[src/rtl/posit16_pkg.sv]
// posit16_pkg: shared constants and types for the fp32 <-> posit<16,0> paths.
//   fp32_t     : binary32 split into sign / biased exponent / mantissa
//   p16_cls_e  : how a binary32 operand maps into the posit16 range
//   classify() : pure function producing p16_cls_e from an fp32_t
package posit16_pkg;

  localparam int          P16_N      = 16;
  localparam int          P16_ES     = 0;
  localparam logic [15:0] P16_NAR    = 16'h8000;
  localparam logic [15:0] P16_MAXPOS = 16'h7FFF;
  localparam logic [15:0] P16_MINPOS = 16'h0001;
  localparam int          FP32_BIAS  = 127;
  localparam int          P16_KMAX   = 14;

  typedef struct packed {
    logic        sign;
    logic [7:0]  exp;
    logic [22:0] mant;
  } fp32_t;

  typedef enum logic [2:0] {
    ZERO,     // exponent field 0: zero or denormal, flushed
    NAR,      // exponent field all ones: Inf or NaN
    NORMAL,   // scale fits the posit16 regime range
    SAT_HI,   // scale above maxpos
    SAT_LO    // scale below minpos
  } p16_cls_e;

  function automatic p16_cls_e classify(input fp32_t f);
    logic signed [8:0] k;
    k = $signed({1'b0, f.exp}) - 9'(FP32_BIAS);
    if (f.exp == 8'd0)               return ZERO;
    else if (&f.exp)                 return NAR;
    else if (k > 9'(P16_KMAX))       return SAT_HI;
    else if (k < -9'(P16_KMAX))      return SAT_LO;
    else                             return NORMAL;
  endfunction

endpackage

[src/rtl/reg16_enc.sv]
// reg16_enc: combinational regime/fraction packer for posit<16,0>.
// Inverse of the reg16 decoder.
//   k      in  7  signed scale, valid range -14..14
//   m      in  23 fp32 mantissa (hidden bit implied)
//   body   out 15 unrounded magnitude: regime bits then leading fraction bits
//   guard  out 1  first discarded mantissa bit
//   sticky out 1  OR of all mantissa bits below guard
module reg16_enc
  import posit16_pkg::*;
(
  input  logic [6:0]  k,
  input  logic [22:0] m,
  output logic [14:0] body,
  output logic        guard,
  output logic        sticky
);

  logic signed [47:0] seed;
  logic signed [47:0] shifted;
  logic [5:0]         sh;

  // Seed is {first regime bit, terminator, mantissa, pad}. An arithmetic
  // right shift replicates the first regime bit, giving k+1 ones then a
  // zero (k >= 0) or -k zeros then a one (k < 0, shift by -k-1 == ~k).
  always_comb begin
    if (!k[6]) begin
      seed = {2'b10, m, 23'd0};
      sh   = k[5:0];
    end else begin
      seed = {2'b01, m, 23'd0};
      sh   = ~k[5:0];
    end
    shifted = seed >>> sh;

    // At k == kmax the regime fills all 15 bits and the terminator is
    // dropped, so guard must come straight from the mantissa MSB.
    if (k == 7'(P16_KMAX)) begin
      body   = P16_MAXPOS[14:0];
      guard  = m[22];
      sticky = |m[21:0];
    end else begin
      body   = shifted[47:33];
      guard  = shifted[32];
      sticky = |shifted[31:0];
    end
  end

endmodule

[src/rtl/fp32_p160.sv]
// fp32_p160: 3-stage pipelined IEEE-754 binary32 -> posit<16,0> converter,
// round to nearest / ties to even in the posit domain.
//   clk, rst_n           clock, async active-low reset
//   in_valid/in_ready    input handshake, in_fp32 operand
//   out_valid/out_ready  output handshake
//   out_p16              two's-complement posit16 result
//   out_nar              input was Inf/NaN (result 0x8000)
//   out_sat              result clamped to +-maxpos / +-minpos
module fp32_p160
  import posit16_pkg::*;
(
  input  logic        clk,
  input  logic        rst_n,
  input  logic        in_valid,
  output logic        in_ready,
  input  logic [31:0] in_fp32,
  output logic        out_valid,
  input  logic        out_ready,
  output logic [15:0] out_p16,
  output logic        out_nar,
  output logic        out_sat
);

  typedef struct packed {
    p16_cls_e    cls;
    logic        sign;
    logic [6:0]  k;
    logic [22:0] mant;
  } s1_t;

  typedef struct packed {
    p16_cls_e    cls;
    logic        sign;
    logic [14:0] body;
    logic        guard;
    logic        sticky;
  } s2_t;

  typedef struct packed {
    logic [P16_N-1:0] p16;
    logic             nar;
    logic             sat;
  } s3_t;

  logic [3:1] vld_pipe;
  logic [3:1] en;
  s1_t        s1, s1_d;
  s2_t        s2, s2_d;
  s3_t        s3, s3_d;
  fp32_t      f;

  logic [14:0] enc_body;
  logic        enc_guard;
  logic        enc_sticky;
  logic [15:0] rnd;
  logic [14:0] mag;

  // Enables ripple back from the consumer so bubbles collapse.
  always_comb begin
    en[3] = !vld_pipe[3] | out_ready;
    en[2] = !vld_pipe[2] | en[3];
    en[1] = !vld_pipe[1] | en[2];
  end

  assign in_ready = en[1];

  // S1: classify and split fields. Only k mod 128 is kept; it is exact
  // for the NORMAL range, the only class that consumes it.
  always_comb begin
    f         = fp32_t'(in_fp32);
    s1_d.cls  = classify(f);
    s1_d.sign = f.sign;
    s1_d.k    = f.exp[6:0] - 7'd127;
    s1_d.mant = f.mant;
  end

  // S2: regime/fraction packing.
  reg16_enc u_enc (
    .k      (s1.k),
    .m      (s1.mant),
    .body   (enc_body),
    .guard  (enc_guard),
    .sticky (enc_sticky)
  );

  always_comb begin
    s2_d.cls    = s1.cls;
    s2_d.sign   = s1.sign;
    s2_d.body   = enc_body;
    s2_d.guard  = enc_guard;
    s2_d.sticky = enc_sticky;
  end

  // S3: RNE round, clamp, apply sign.
  always_comb begin
    s3_d = '0;
    mag  = '0;
    rnd  = {1'b0, s2.body} + 16'(s2.guard & (s2.body[0] | s2.sticky));
    case (s2.cls)
      ZERO: mag = '0;
      NAR: begin
        s3_d.nar = 1'b1;
      end
      SAT_HI: begin
        mag      = P16_MAXPOS[14:0];
        s3_d.sat = 1'b1;
      end
      SAT_LO: begin
        mag      = P16_MINPOS[14:0];
        s3_d.sat = 1'b1;
      end
      NORMAL: begin
        if (rnd[15]) begin
          mag      = P16_MAXPOS[14:0];
          s3_d.sat = 1'b1;
        end else if (rnd[14:0] == 15'd0) begin
          mag = P16_MINPOS[14:0];
        end else begin
          mag = rnd[14:0];
        end
      end
      default: mag = '0;
    endcase

    if (s2.cls == NAR)
      s3_d.p16 = P16_NAR;
    else if (s2.sign)
      s3_d.p16 = ~{1'b0, mag} + 16'd1;
    else
      s3_d.p16 = {1'b0, mag};
  end

  always_ff @(posedge clk or negedge rst_n) begin
    if (!rst_n) begin
      vld_pipe <= '0;
      s1       <= '0;
      s2       <= '0;
      s3       <= '0;
    end else begin
      if (en[1]) begin
        vld_pipe[1] <= in_valid;
        s1          <= s1_d;
      end
      if (en[2]) begin
        vld_pipe[2] <= vld_pipe[1];
        s2          <= s2_d;
      end
      if (en[3]) begin
        vld_pipe[3] <= vld_pipe[2];
        s3          <= s3_d;
      end
    end
  end

  assign out_valid = vld_pipe[3];
  assign out_p16   = s3.p16;
  assign out_nar   = s3.nar;
  assign out_sat   = s3.sat;

endmodule

[config.mk]
export PLATFORM = asap7
export DESIGN_NAME = fp32_p160
export DESIGN_NICKNAME = d
export VERILOG_FILES = /design/src/rtl/posit16_pkg.sv /design/src/rtl/reg16_enc.sv /design/src/rtl/fp32_p160.sv
export SDC_FILE = /design/constraint.sdc
export NUM_CORES = 1
export LEC_CHECK = 0
export BUFFER_PORTS_ARGS = -buffer_cell BUFx2_ASAP7_75t_R
export CAP_MARGIN = 10
export CORE_MARGIN = 1
export CORE_UTILIZATION = 52
export CORNER = WC
export CTS_CLUSTER_SIZE = 8
export DETAILED_ROUTE_END_ITERATION = 10
export GPL_ROUTABILITY_DRIVEN = 0
export HOLD_SLACK_MARGIN = 8.0
export PLACE_DENSITY_LB_ADDON = 0.3
export SYNTH_ARGS = -nofsm -noshare
export SYNTH_HDL_FRONTEND = slang
export SYNTH_SLANG_ARGS = --single-unit
[constraint.sdc]
# times in ps, capacitances in fF
create_clock -name clk -period 560 [get_ports clk]
set_input_delay 28 -clock clk [delete_from_list [all_inputs] [get_ports clk]]
set_output_delay 28 -clock clk [all_outputs]
set_load 1 [all_outputs]
==> flow_summary.yaml, run 1 <==
finish:
  leading_cell_type_in_the_layout_fill_and_taps_excluded: "BUFx2_ASAP7_75t_R"
  antenna_cells_inserted: 0
  fill_cells: 743
  layout-drive-gt1-share_pct: 51.1
  final_net_count: 1042
  area_growth_pct: 31.1
  final_core_util_pct: 70.4
  final_area_um2: 116
  layout.cells.most_common_list: "242 x BUFx2_ASAP7_75t_R, 87 x AO21x1_ASAP7_75t_R, 76 x DFFASRHQNx1_ASAP7_75t_R, 76 x TIEHIx1_ASAP7_75t_R, 64 x AND2x2_ASAP7_75t_R"
  finalNonFillerCells: 1105
sta:
  final_critical_path_setup_slack_ps: -49.5
  drv_slew: 0
  report.final.setup_viol: 19
  hold_viol_final: 0
  relSlewSlack_pct: 35.9
  finalClockSkew_ps: 9.18
  max_freq_mhz: 1640
  worst-slew-pin-transition_ps: 205
  post-route-period-util_pct: 109
  rsz0062_at_grt: "true"
  final.min_clock_period_ps: 610
  setup_tns_ps: -317
synth:
  netlist_instances: 680
  ys_seq_area_share_pct: 32.6
  synth-warning-count: 1
  yosys.area.top_type: "DFFASRHQNx1_ASAP7_75t_R"
  synth_compound_area_share_pct: 27.6
  synthDistinctLibCells: 48
  synth_top_cell_area_share_pct: 32.6
  synthesis.area_um2: 88.4
  synth_area_leaders: "DFFASRHQNx1_ASAP7_75t_R 33%, AO21x1_ASAP7_75t_R 8.6%, AND2x2_ASAP7_75t_R 6.5%"
  yosys_register_bits: 76
  post_synth.cell_area_avg_um2: 0.130
  main_combinational_cell_family_by_area_after_synthesis: "compound AO/OA/AOI/OAI gates"
  area_share_of_xor_xnor_cells_in_the_synthesized_design_pct: 6.09
  post_synth_and_or_nand_nor_area_fraction_pct: 27.3
  synthAdderAreaFrac_pct: 0.446
place:
  dpl.hpwl_um: 1530
  dp.cells: 973
  postPlaceCellArea_um2: 103
  place.port_buffers: 55
global_route:
  maximum_number_of_pins_on_one_net_before_global_route_repair: 51
  via_count_of_the_first_global_routing_pass: 7316
  grt_first_pass_wirelength_um: 3520
  grt_remaining_overflow: 0
  grt_usage_pct: 11.8
cts:
  cts-buffers-inserted: 9
  tritoncts: "done"
  clk_pin_slew_ps: 46
  cts_root_buffer: "BUFx4_ASAP7_75t_R"
  clock_latency_late_sink_ps: 100
  cts.sinks: 76
  clock_tree_buf_depth: 2
  htree_num_levels: 3
routing:
  wirelength_um: 2230
  first_pass_iters: 4
  drt.antenna.violating_nets: 0
  detail_route.wirelength.m2_um: 697
  route.vias.total: 8008
  avgRoutedWirePerCell_um: 2.02
  drt_iter0_drc: 219
  detail_route.drc_violations: 0
  wl_m4_um: 262
  m3_wirelength_um: 1220
  routed_via_density: 7.25
critical_path:
  crit_fanout: 6
  critical_path_class: "register to register"
  critical_path_arrival_ps: 678
  timing.reg2reg.worst_path_depth: 11
  r2r_slack_ps: -50
  critical_path.endpoint_type: "register"
  worst_ep_required_time_ps: 629
  critical_path.reg2reg.startpoint: "s1[29]"
  kind_of_start_point_of_the_critical_path: "register"
  worst_r2r_end: "s2[0]"
die:
  core.rowCount: 47
  core_area_um2: 164
  initial_core_util_pct: 53.7
  die_width_um: 15.0
  fp.dieArea_um2: 226
  die_height_um: 15.0
  ioPinCount: 56
run:
  drv.max_cap_violation_count: 0
min_path:
  hold_path_end: "s1[23]"
  timing.hold.worst.start: "in_fp32[23]"
  holdCritPathClass: "input port to register"
  whs_path_depth: 5
run_status:
  run_status: "finished, violations left"
  failed_checks: "setup timing"
power_and_ir_drop:
  vdd_ir_max_uv: 2010
  power_density_nw_per_um2: 5840
  leakagePower_nw: 1180
==> kinds of logic after synthesis <==
kind of cell / count (synthesis)
AND/OR/NAND/NOR: 262
AO/OA/AOI/OAI: 223
buffers and inverters: 82
flip-flops: 76
XOR/XNOR: 33
adder cells (fa/ha/maj): 3
other: 1
==> how the worst max path moves through the flow <==
stage | from | endpoint | slack (ps) | depth (start not counted)
floorplan | s2[1] | out_p16[5] | -77 | 10
global placement | s1[29] | s2[0] | -23 | 11
detailed placement | s1[29] | s2[0] | -35 | 11
CTS | s1[29] | s2[0] | -29 | 11
global route | s1[29] | s2[0] | -52 | 11
finish | s1[29] | s2[0] | -50 | 11
==> registers in the layout, indices dropped and copies added, names as in the netlist <==
register	count
s1	34
out_nar	1
vld_pipe	3
out_sat	1
s2	21
out_p16	16
==> area by class of cell <==
type	instances	area, um2	share of cell area [%]
inverters	41	1.85	1.60
repair buffers	278	21.3	18.4
flip-flops and latches	76	28.8	24.9
well taps	94	2.74	2.37
multi-input cells	523	55.3	47.7
clock inverters	7	1.53	1.32
tie cells	76	3.32	2.87
clock buffers	9	0.919	0.793
repair inverters	1	0.0583	0.0504
==> power breakdown <==
group / internal (W) / switching (W) / leakage [nW] / total, W
registers: 0.000151 / 0.0000205 / 187 / 0.000172
clock network: 0.0000321 / 0.0000586 / 32.0 / 0.0000908
logic: 0.000222 / 0.000191 / 965 / 0.000414
==> critical path, stage by stage (launching register included) <==
cell and delay (ps):
DFFASRHQNx1_ASAP7_75t_R 110, BUFx6f_ASAP7_75t_R 41, BUFx2_ASAP7_75t_R 32, XNOR2x2_ASAP7_75t_R 58
NAND2x1_ASAP7_75t_R 32, OA33x2_ASAP7_75t_R 65, OA211x2_ASAP7_75t_R 59, OA21x2_ASAP7_75t_R 41
OA211x2_ASAP7_75t_R 56, AND4x1_ASAP7_75t_R 32, OAI22x1_ASAP7_75t_R 21, AO21x1_ASAP7_75t_R 31
==> per-stage QoR <==
step / setup slack [ps] / hold slack [ps] / power [W]
final: -49.5 / 18.4 / 0.000677
after floorplan: -76.8 / -0.248 / 0.000465
after global routing: -52.5 / 15.6 / 0.000699
after detailed placement: -34.8 / 64.4 / 0.000551
after global placement: -23.4 / 64.1 / 0.000544
after CTS: -28.6 / 9.17 / 0.000666
==> Yosys cell counts (all sizes together) <==
cell	instances
AO21	92
DFFASRHQN	76
AND2	66
NOR2	48
BUF	41
INV	41
NAND2	40
OA21	38
OA211	30
OR3	25
AND3	21
XNOR2	19
AND4	18
OR2	17
AOI21	16
OR4	15
OA33	14
XOR2	14
OAI21	10
AND5	5
AO221	4
NOR3	4
AO33	3
AOI221	3
AOI22	3
MAJ	3
AOI211	2
OA22	2
OA31	2
OR5	2
AO22	1
AO32	1
NAND3	1
OA221	1
OAI22	1
TIEHI	1
==> metal layers <==
layer  global-route usage (%)  vias up  share of wire [%]
M5                       2.91        0                2.4
M4                       2.80       58                 12
M2                       24.8     4287                 31
M7                          0        -                  0
M3                       26.6      665                 55
M1                          -     2998                  -
M6                          0        0                  0
==> timing repair <==
item | CTS | global route
setup buffers | 17 | 5
setup endpoints to repair | 15 | 19
pin swaps | 19 | 16
hold endpoints to repair | 85 | 1
hold buffers | 89 | 1
cloned | 1 | 3
(Power assumes the default switching activity.)
==> run 2, diff against run 1 <==
- SYNTH_HIERARCHICAL: default -> 1
- SYNTH_MINIMUM_KEEP_SIZE: default -> 0
==> run 2 against run 1 <==
- the flow still finishes with violations (setup timing)
- sequential power down 5%
- hold slack worse by 4.0 ps
- core utilization shrank 1.9 points
- clock skew is 1.1 ps higher
- total power increased by 7.7%
- first-iteration DRC count down 0.91%
- global-route usage decreased by 0.38 points
- sequential cell count stayed put
- critical path depth up 3
- critical path type unchanged
==> flow_summary.yaml, run 2 <==
power_and_ir_drop:
  seq_power_share_pct: 22.6
  clock_power_share_pct: 12.2
  power_frac_comb_pct: 65.3
  power.internal_w: 0.000437
  netSwitchingFraction_pct: 39.8
  switchingPower_w: 0.000290
  power_density_nw_per_um2: 5540
  leakagePower_nw: 1370
  power.total_w: 0.000728
  vdd_ir_max_uv: 1660
global_route:
  grt_usage_pct: 11.5
  grt_remaining_overflow: 0
  grt_first_pass_wirelength_um: 3940
  maximum_number_of_pins_on_one_net_before_global_route_repair: 44
  via_count_of_the_first_global_routing_pass: 8384
run:
  drv.max_cap_violation_count: 0
synth:
  ys_seq_area_share_pct: 28.4
  synthDistinctLibCells: 42
  synthArstFlopShare_pct: 100
  yosys.cell_count.top_type: "AO21x1_ASAP7_75t_R"
  synth_top_cell_area_share_pct: 28.4
  post_synth.cell_area_avg_um2: 0.122
  synth_top_flop_cell: "DFFASRHQNx1_ASAP7_75t_R"
  yosys_register_bits: 76
  synthesis.area_um2: 102
  synth-warning-count: 33
  synth.top_cells.by_count: "113 x AO21x1_ASAP7_75t_R, 94 x AND2x2_ASAP7_75t_R, 82 x INVx1_ASAP7_75t_R, 76 x DFFASRHQNx1_ASAP7_75t_R, 45 x NAND2x1_ASAP7_75t_R"
  synth_area_leaders: "DFFASRHQNx1_ASAP7_75t_R 28%, AO21x1_ASAP7_75t_R 9.7%, AND2x2_ASAP7_75t_R 8.1%"
  yosys.area.top_type: "DFFASRHQNx1_ASAP7_75t_R"
  netlist_instances: 832
routing:
  top_layer: "M5"
  m3_wirelength_um: 1270
  drt.antenna.violating_nets: 0
  wirelength_um: 2450
  route.vias.total: 9225
  avgRoutedWirePerCell_um: 1.92
  first_pass_iters: 4
  routed_via_density: 7.21
  detail_route.drc_violations: 0
  wl_m4_um: 262
  detail_route.wirelength.m2_um: 858
  drt_iter0_drc: 217
critical_path:
  critical_path_class: "register to register"
  worst-path-buf-inv: 4
  crit_path_end: "s2[0]"
  crit_fanout: 7
  r2r_slack_ps: -117
  worst_ep_required_time_ps: 650
  worst_r2r_end: "s2[0]"
  critical_path.reg2reg.startpoint: "s1[29]"
  kind_of_start_point_of_the_critical_path: "register"
  timing.reg2reg.worst_path_depth: 14
  cpMaxStageDelayCell: "DFFASRHQNx1_ASAP7_75t_R"
  critical_path_arrival_ps: 767
  critical_path.most_common_cell: "BUFx6f_ASAP7_75t_R"
  cp_cell_sequence: "INVx3 > BUFx6f > XNOR2x2 > BUFx6f > NAND2x2 > OA33x2 > OA211x2 > BUFx6f > OR4x1 > OA21x2 > OR3x1 > AO22x1 > OA31x2 > AO21x1"
  worstSetupPathDepth: 14
  crit_start: "s1[29]"
  slowest_delay_ps: 105
  critical-path-top-delay-family: "compound AO/OA/AOI/OAI gates"
  critical_path.endpoint_type: "register"
place:
  dpl.hpwl_um: 1740
  postPlaceCellArea_um2: 120
  place.port_buffers: 55
die:
  die_width_um: 16.0
  core.rowCount: 51
  fp.dieArea_um2: 255
  core_area_um2: 192
  initial_core_util_pct: 52.9
  die_height_um: 16.0
  ioPinCount: 56
finish:
  area_growth_pct: 29.5
  final_area_um2: 131
  layout.cells.most_common_list: "256 x BUFx2_ASAP7_75t_R, 112 x AO21x1_ASAP7_75t_R, 87 x AND2x2_ASAP7_75t_R"
  leading_cell_type_in_the_layout_fill_and_taps_excluded: "BUFx2_ASAP7_75t_R"
  largest_register_ff_count: 34
  top_register: "s1"
  register_area_um2: 28.8
  final_net_count: 1209
  layout-drive-gt1-share_pct: 48.9
  antenna_cells_inserted: 0
  fill_cells: 980
  multi_input_area_um2: 65.9
sta:
  setup_tns_ps: -691
  finalClockSkew_ps: 10.3
  final_critical_path_setup_slack_ps: -117
  drv_slew: 0
  rsz0062_at_grt: "true"
  report.final.setup_viol: 21
  final.min_clock_period_ps: 677
  worst-slew-pin-transition_ps: 219
  max_freq_mhz: 1480
  hold_viol_final: 0
  relSlewSlack_pct: 31.5
  post-route-period-util_pct: 121
cts:
  tritoncts: "done"
  cts_root_buffer: "BUFx4_ASAP7_75t_R"
  clk_pin_slew_ps: 49
  cts-buffers-inserted: 9
  cts.sinks: 76
  clock_tree_buf_depth: 2
  clock_latency_late_sink_ps: 100
  htree_num_levels: 3
run_status:
  failed_checks: "setup timing"
  run_status: "finished, violations left"
min_path:
  holdCritPathClass: "input port to asynchronous set/reset pin"
-- run 2: cell types whose count changed in the layout (fill, tap and decap cells not counted), sizes merged, moves of 8 or more --
cell	change
INV	+39
OR4	+16
AND4	-10
OA211	-13
OR5	+9
AO31	+8
AND2	+28
NOR2	-9
OR3	+19
BUF	+31
AO21	+21
-- run 2: cells by family after synthesis --
group	synth area share, %
simple gates	28.8
compound gates	30.2
buf+inv	8.04
flops	28.4
xor+xnor	4.28
fa+ha+maj	0.259
other cells	0.0431
-- run 2: worst min path at each step --
stage | from | to | slack (ps)
final | rst_n | s2[13] | 14
after global routing | in_fp32[25] | s1[33] | 12
after CTS | in_valid | vld_pipe[1] | 9
after detailed placement | rst_n | s1[10] | 58
after global placement | rst_n | s1[13] | 57
after floorplan | rst_n | out_nar | -0.2
-- run 2: final cells by class --
type                       instances  area share, %
clock buffer                      10          0.832
clock inverter                     6          0.987
inverter                          82           2.81
multi-input combinational        620           50.2
sequential                        76           21.9
tap                              102           2.26
tie                               76           2.53
timing repair buffer             308           18.5
-- run 2: what timing repair did --
item                                    in CTS  in global routing
pin swaps                                   15                 19
endpoints found under the hold margin       64                  1
gates cloned                                 2                  1
endpoints found under the setup margin      21                 23
resized for setup                           20                 22
hold buffers                                83                  1
setup buffers                                6                  8
-- run 2: per-layer routing --
| layer | vias to the layer above | GRT usage (%) |
|---|---|---|
| M6 | 0 | 0 |
| M3 | 659 | 24.9 |
| M7 | - | 0 |
| M1 | 3549 | - |
| M4 | 56 | 2.19 |
| M2 | 4961 | 25.6 |
| M5 | 0 | 2.67 |
-- run 2: tightest hold or removal path: stages --
cell and delay, ps:
BUFx2_ASAP7_75t_R 20, BUFx2_ASAP7_75t_R 23, BUFx3_ASAP7_75t_R 27, BUFx5_ASAP7_75t_R 69
-- run 2: power groups by stage --
stage	Clock [W]	Sequential, W	Combinational, W
2_1_floorplan	0	0.000171	0.000333
3_3_place_gp	0	0.000167	0.000438
3_5_place_dp	0	0.000168	0.000441
4_1_cts	0.0000886	0.000164	0.000459
5_1_grt	0.0000926	0.000166	0.000494
6_report	0.0000887	0.000164	0.000476
-- run 2: per-stage QoR --
step / utilization (%) / cells / hold WS, ps / worst slack (ps)
after floorplan: - / 907 / -0.248 / -104
after global placement: 62.5 / 1163 / 57.4 / -118
after detailed placement: 62.5 / 1163 / 57.9 / -125
after CTS: 67.6 / 1270 / 9.36 / -113
after global routing: 68.5 / 1280 / 12.0 / -130
final: 68.5 / 1280 / 14.4 / -117
==> run 3, diff against run 2 <==
- CORE_ASPECT_RATIO: default -> 1.1
==> run 3 against run 2 <==
- the flow still finishes with violations (setup timing)
- clock power decreased by 3.6%
- wire length increased by 1.3%
- combinational power about the same
- critical endpoint unchanged
- largest power group unchanged
==> flow_summary.yaml, run 3 (synthesized netlist as in run 2, its figures left out) <==
critical_path:
  worst_ep_required_time_ps: 649
  r2r_slack_ps: -115
  cp_cell_sequence: "INVx2 > BUFx6f > XNOR2x2 > BUFx2 > OA211x2 > OR5x1 > MAJx2 > OA211x2 > OR5x1 > OA31x2 > AO21x1"
  crit_fanout: 7
  critical_path_arrival_ps: 764
  critical_path.endpoint_type: "register"
  slowest_delay_ps: 100
  critical_path.reg2reg.startpoint: "s1[29]"
  worst_r2r_end: "s2[0]"
  cpMaxStageDelayCell: "DFFASRHQNx1_ASAP7_75t_R"
  kind_of_start_point_of_the_critical_path: "register"
  critical_path_class: "register to register"
  timing.reg2reg.worst_path_depth: 11
die:
  core.rowCount: 53
  die_height_um: 16.7
  ioPinCount: 56
  initial_core_util_pct: 53.4
  core_area_um2: 190
  die_width_um: 15.3
  fp.dieArea_um2: 255
routing:
  route.vias.total: 9133
  avgRoutedWirePerCell_um: 1.91
  drt.antenna.violating_nets: 0
  wirelength_um: 2490
  drt_iter0_drc: 223
  routed_via_density: 7.01
  detail_route.drc_violations: 0
  first_pass_iters: 4
global_route:
  maximum_number_of_pins_on_one_net_before_global_route_repair: 43
  via_count_of_the_first_global_routing_pass: 8600
  grt_usage_pct: 11.9
  grt_remaining_overflow: 0
  grt_first_pass_wirelength_um: 3990
power_and_ir_drop:
  power_frac_comb_pct: 65.7
  power.total_w: 0.000728
  vdd_ir_max_uv: 1660
  netSwitchingFraction_pct: 40.0
  switchingPower_w: 0.000291
  seq_power_share_pct: 22.6
  leakagePower_nw: 1400
  power.internal_w: 0.000436
  clock_power_share_pct: 11.7
  power_density_nw_per_um2: 5480
place:
  place.port_buffers: 55
  dpl.hpwl_um: 1830
  postPlaceCellArea_um2: 121
sta:
  hold_viol_final: 0
  final.min_clock_period_ps: 675
  finalClockSkew_ps: 9.17
  report.final.setup_viol: 18
  drv_slew: 0
  rsz0062_at_grt: "true"
  worst-slew-pin-transition_ps: 190
  post-route-period-util_pct: 120
  final_critical_path_setup_slack_ps: -115
  setup_tns_ps: -403
  max_freq_mhz: 1480
  relSlewSlack_pct: 40.6
cts:
  cts-buffers-inserted: 9
  cts.sinks: 76
  tritoncts: "done"
  cts_root_buffer: "BUFx4_ASAP7_75t_R"
  clock_latency_late_sink_ps: 98
  htree_num_levels: 3
  clock_tree_buf_depth: 2
  clk_pin_slew_ps: 45
finish:
  final_area_um2: 133
  final_net_count: 1228
  largest_register_ff_count: 34
  final_core_util_pct: 70.0
  antenna_cells_inserted: 0
  area_growth_pct: 31.0
  layout-drive-gt1-share_pct: 49.9
  layout.cells.most_common_list: "260 x BUFx2_ASAP7_75t_R, 112 x AO21x1_ASAP7_75t_R, 89 x AND2x2_ASAP7_75t_R"
  leading_cell_type_in_the_layout_fill_and_taps_excluded: "BUFx2_ASAP7_75t_R"
  top_register: "s1"
min_path:
  timing.hold.worst.start: "in_fp32[26]"
  holdCritPathClass: "input port to register"
  whs_path_depth: 4
  hold_path_end: "s1[26]"
run_status:
  run_status: "finished, violations left"
  failed_checks: "setup timing"
run:
  drv.max_cap_violation_count: 0
==> run 3: cell types whose count changed in the layout (fill, tap and decap cells not counted), sizes merged <==
cell,previous run,this run
CKINVDC,3,4
NOR2,39,38
BUF,318,338
XOR2,15,14
==> run 3: worst max-delay path by stage <==
stage                     slack, ps     to  depth (start not counted)  startpoint
after floorplan                -104  s2[0]                         12      s1[23]
after global placement         -101  s2[0]                         12      s1[29]
after detailed placement       -112  s2[0]                         12      s1[29]
after CTS                      -109  s2[0]                         12      s1[23]
after global routing           -125  s2[0]                         12      s1[23]
final                          -115  s2[0]                         11      s1[29]
==> run 3: layer usage <==
layer	track usage, %	wire length [um]	vias up
M1	-	-	3586
M2	23.5	780	4877
M3	27.8	1400	590
M4	2.44	216	74
M5	3.50	88	4
M6	0	0	2
M7	0	1	-
==> run 3: repair_timing <==
item | in CTS | in global routing
pin swaps | 29 | 32
endpoints found under the setup margin | 20 | 22
hold endpoints to repair | 74 | 0
setup buffers | 16 | 7
hold buffers | 86 | 0
gates cloned | 1 | 0
==> run 3: per-stage QoR <==
| step | worst slack [ps] | cells | hold slack, ps |
|---|---|---|---|
| after floorplan | -104 | 907 | -0.248 |
| after global placement | -101 | 1177 | 64.0 |
| after detailed placement | -112 | 1177 | 64.5 |
| after CTS | -109 | 1296 | 15.4 |
| after global routing | -125 | 1303 | 15.0 |
| final | -115 | 1303 | 18.4 |
==> run 3: power by group through the flow <==
| stage | clock (W) | sequential, W | combinational, W |
|---|---|---|---|
| after floorplan | 0 | 0.000171 | 0.000333 |
| after global placement | 0 | 0.000167 | 0.000438 |
| after detailed placement | 0 | 0.000168 | 0.000441 |
| after CTS | 0.0000865 | 0.000165 | 0.000465 |
| after global routing | 0.0000907 | 0.000166 | 0.000497 |
| final | 0.0000855 | 0.000164 | 0.000479 |
==> run 3: cell type report <==
type | instances | area (um2)
tie | 76 | 3.32
clock buffer | 9 | 0.919
tap | 106 | 3.09
multi-input combinational | 618 | 65.5
inverter | 82 | 3.66
sequential | 76 | 28.8
timing repair buffer | 329 | 26.0
clock inverter | 7 | 1.65
fill | 937 | 57.1
==> run 3: worst max-delay path, delay by kind of cell, from the launching register on <==
kind / cells / cell delay, ps
AO/OA/AOI/OAI: 4 / 183
AND/OR/NAND/NOR: 2 / 145
buffers and inverters: 3 / 119
flip-flops: 1 / 100
XOR/XNOR: 1 / 74
adder cells (fa/ha/maj): 1 / 45
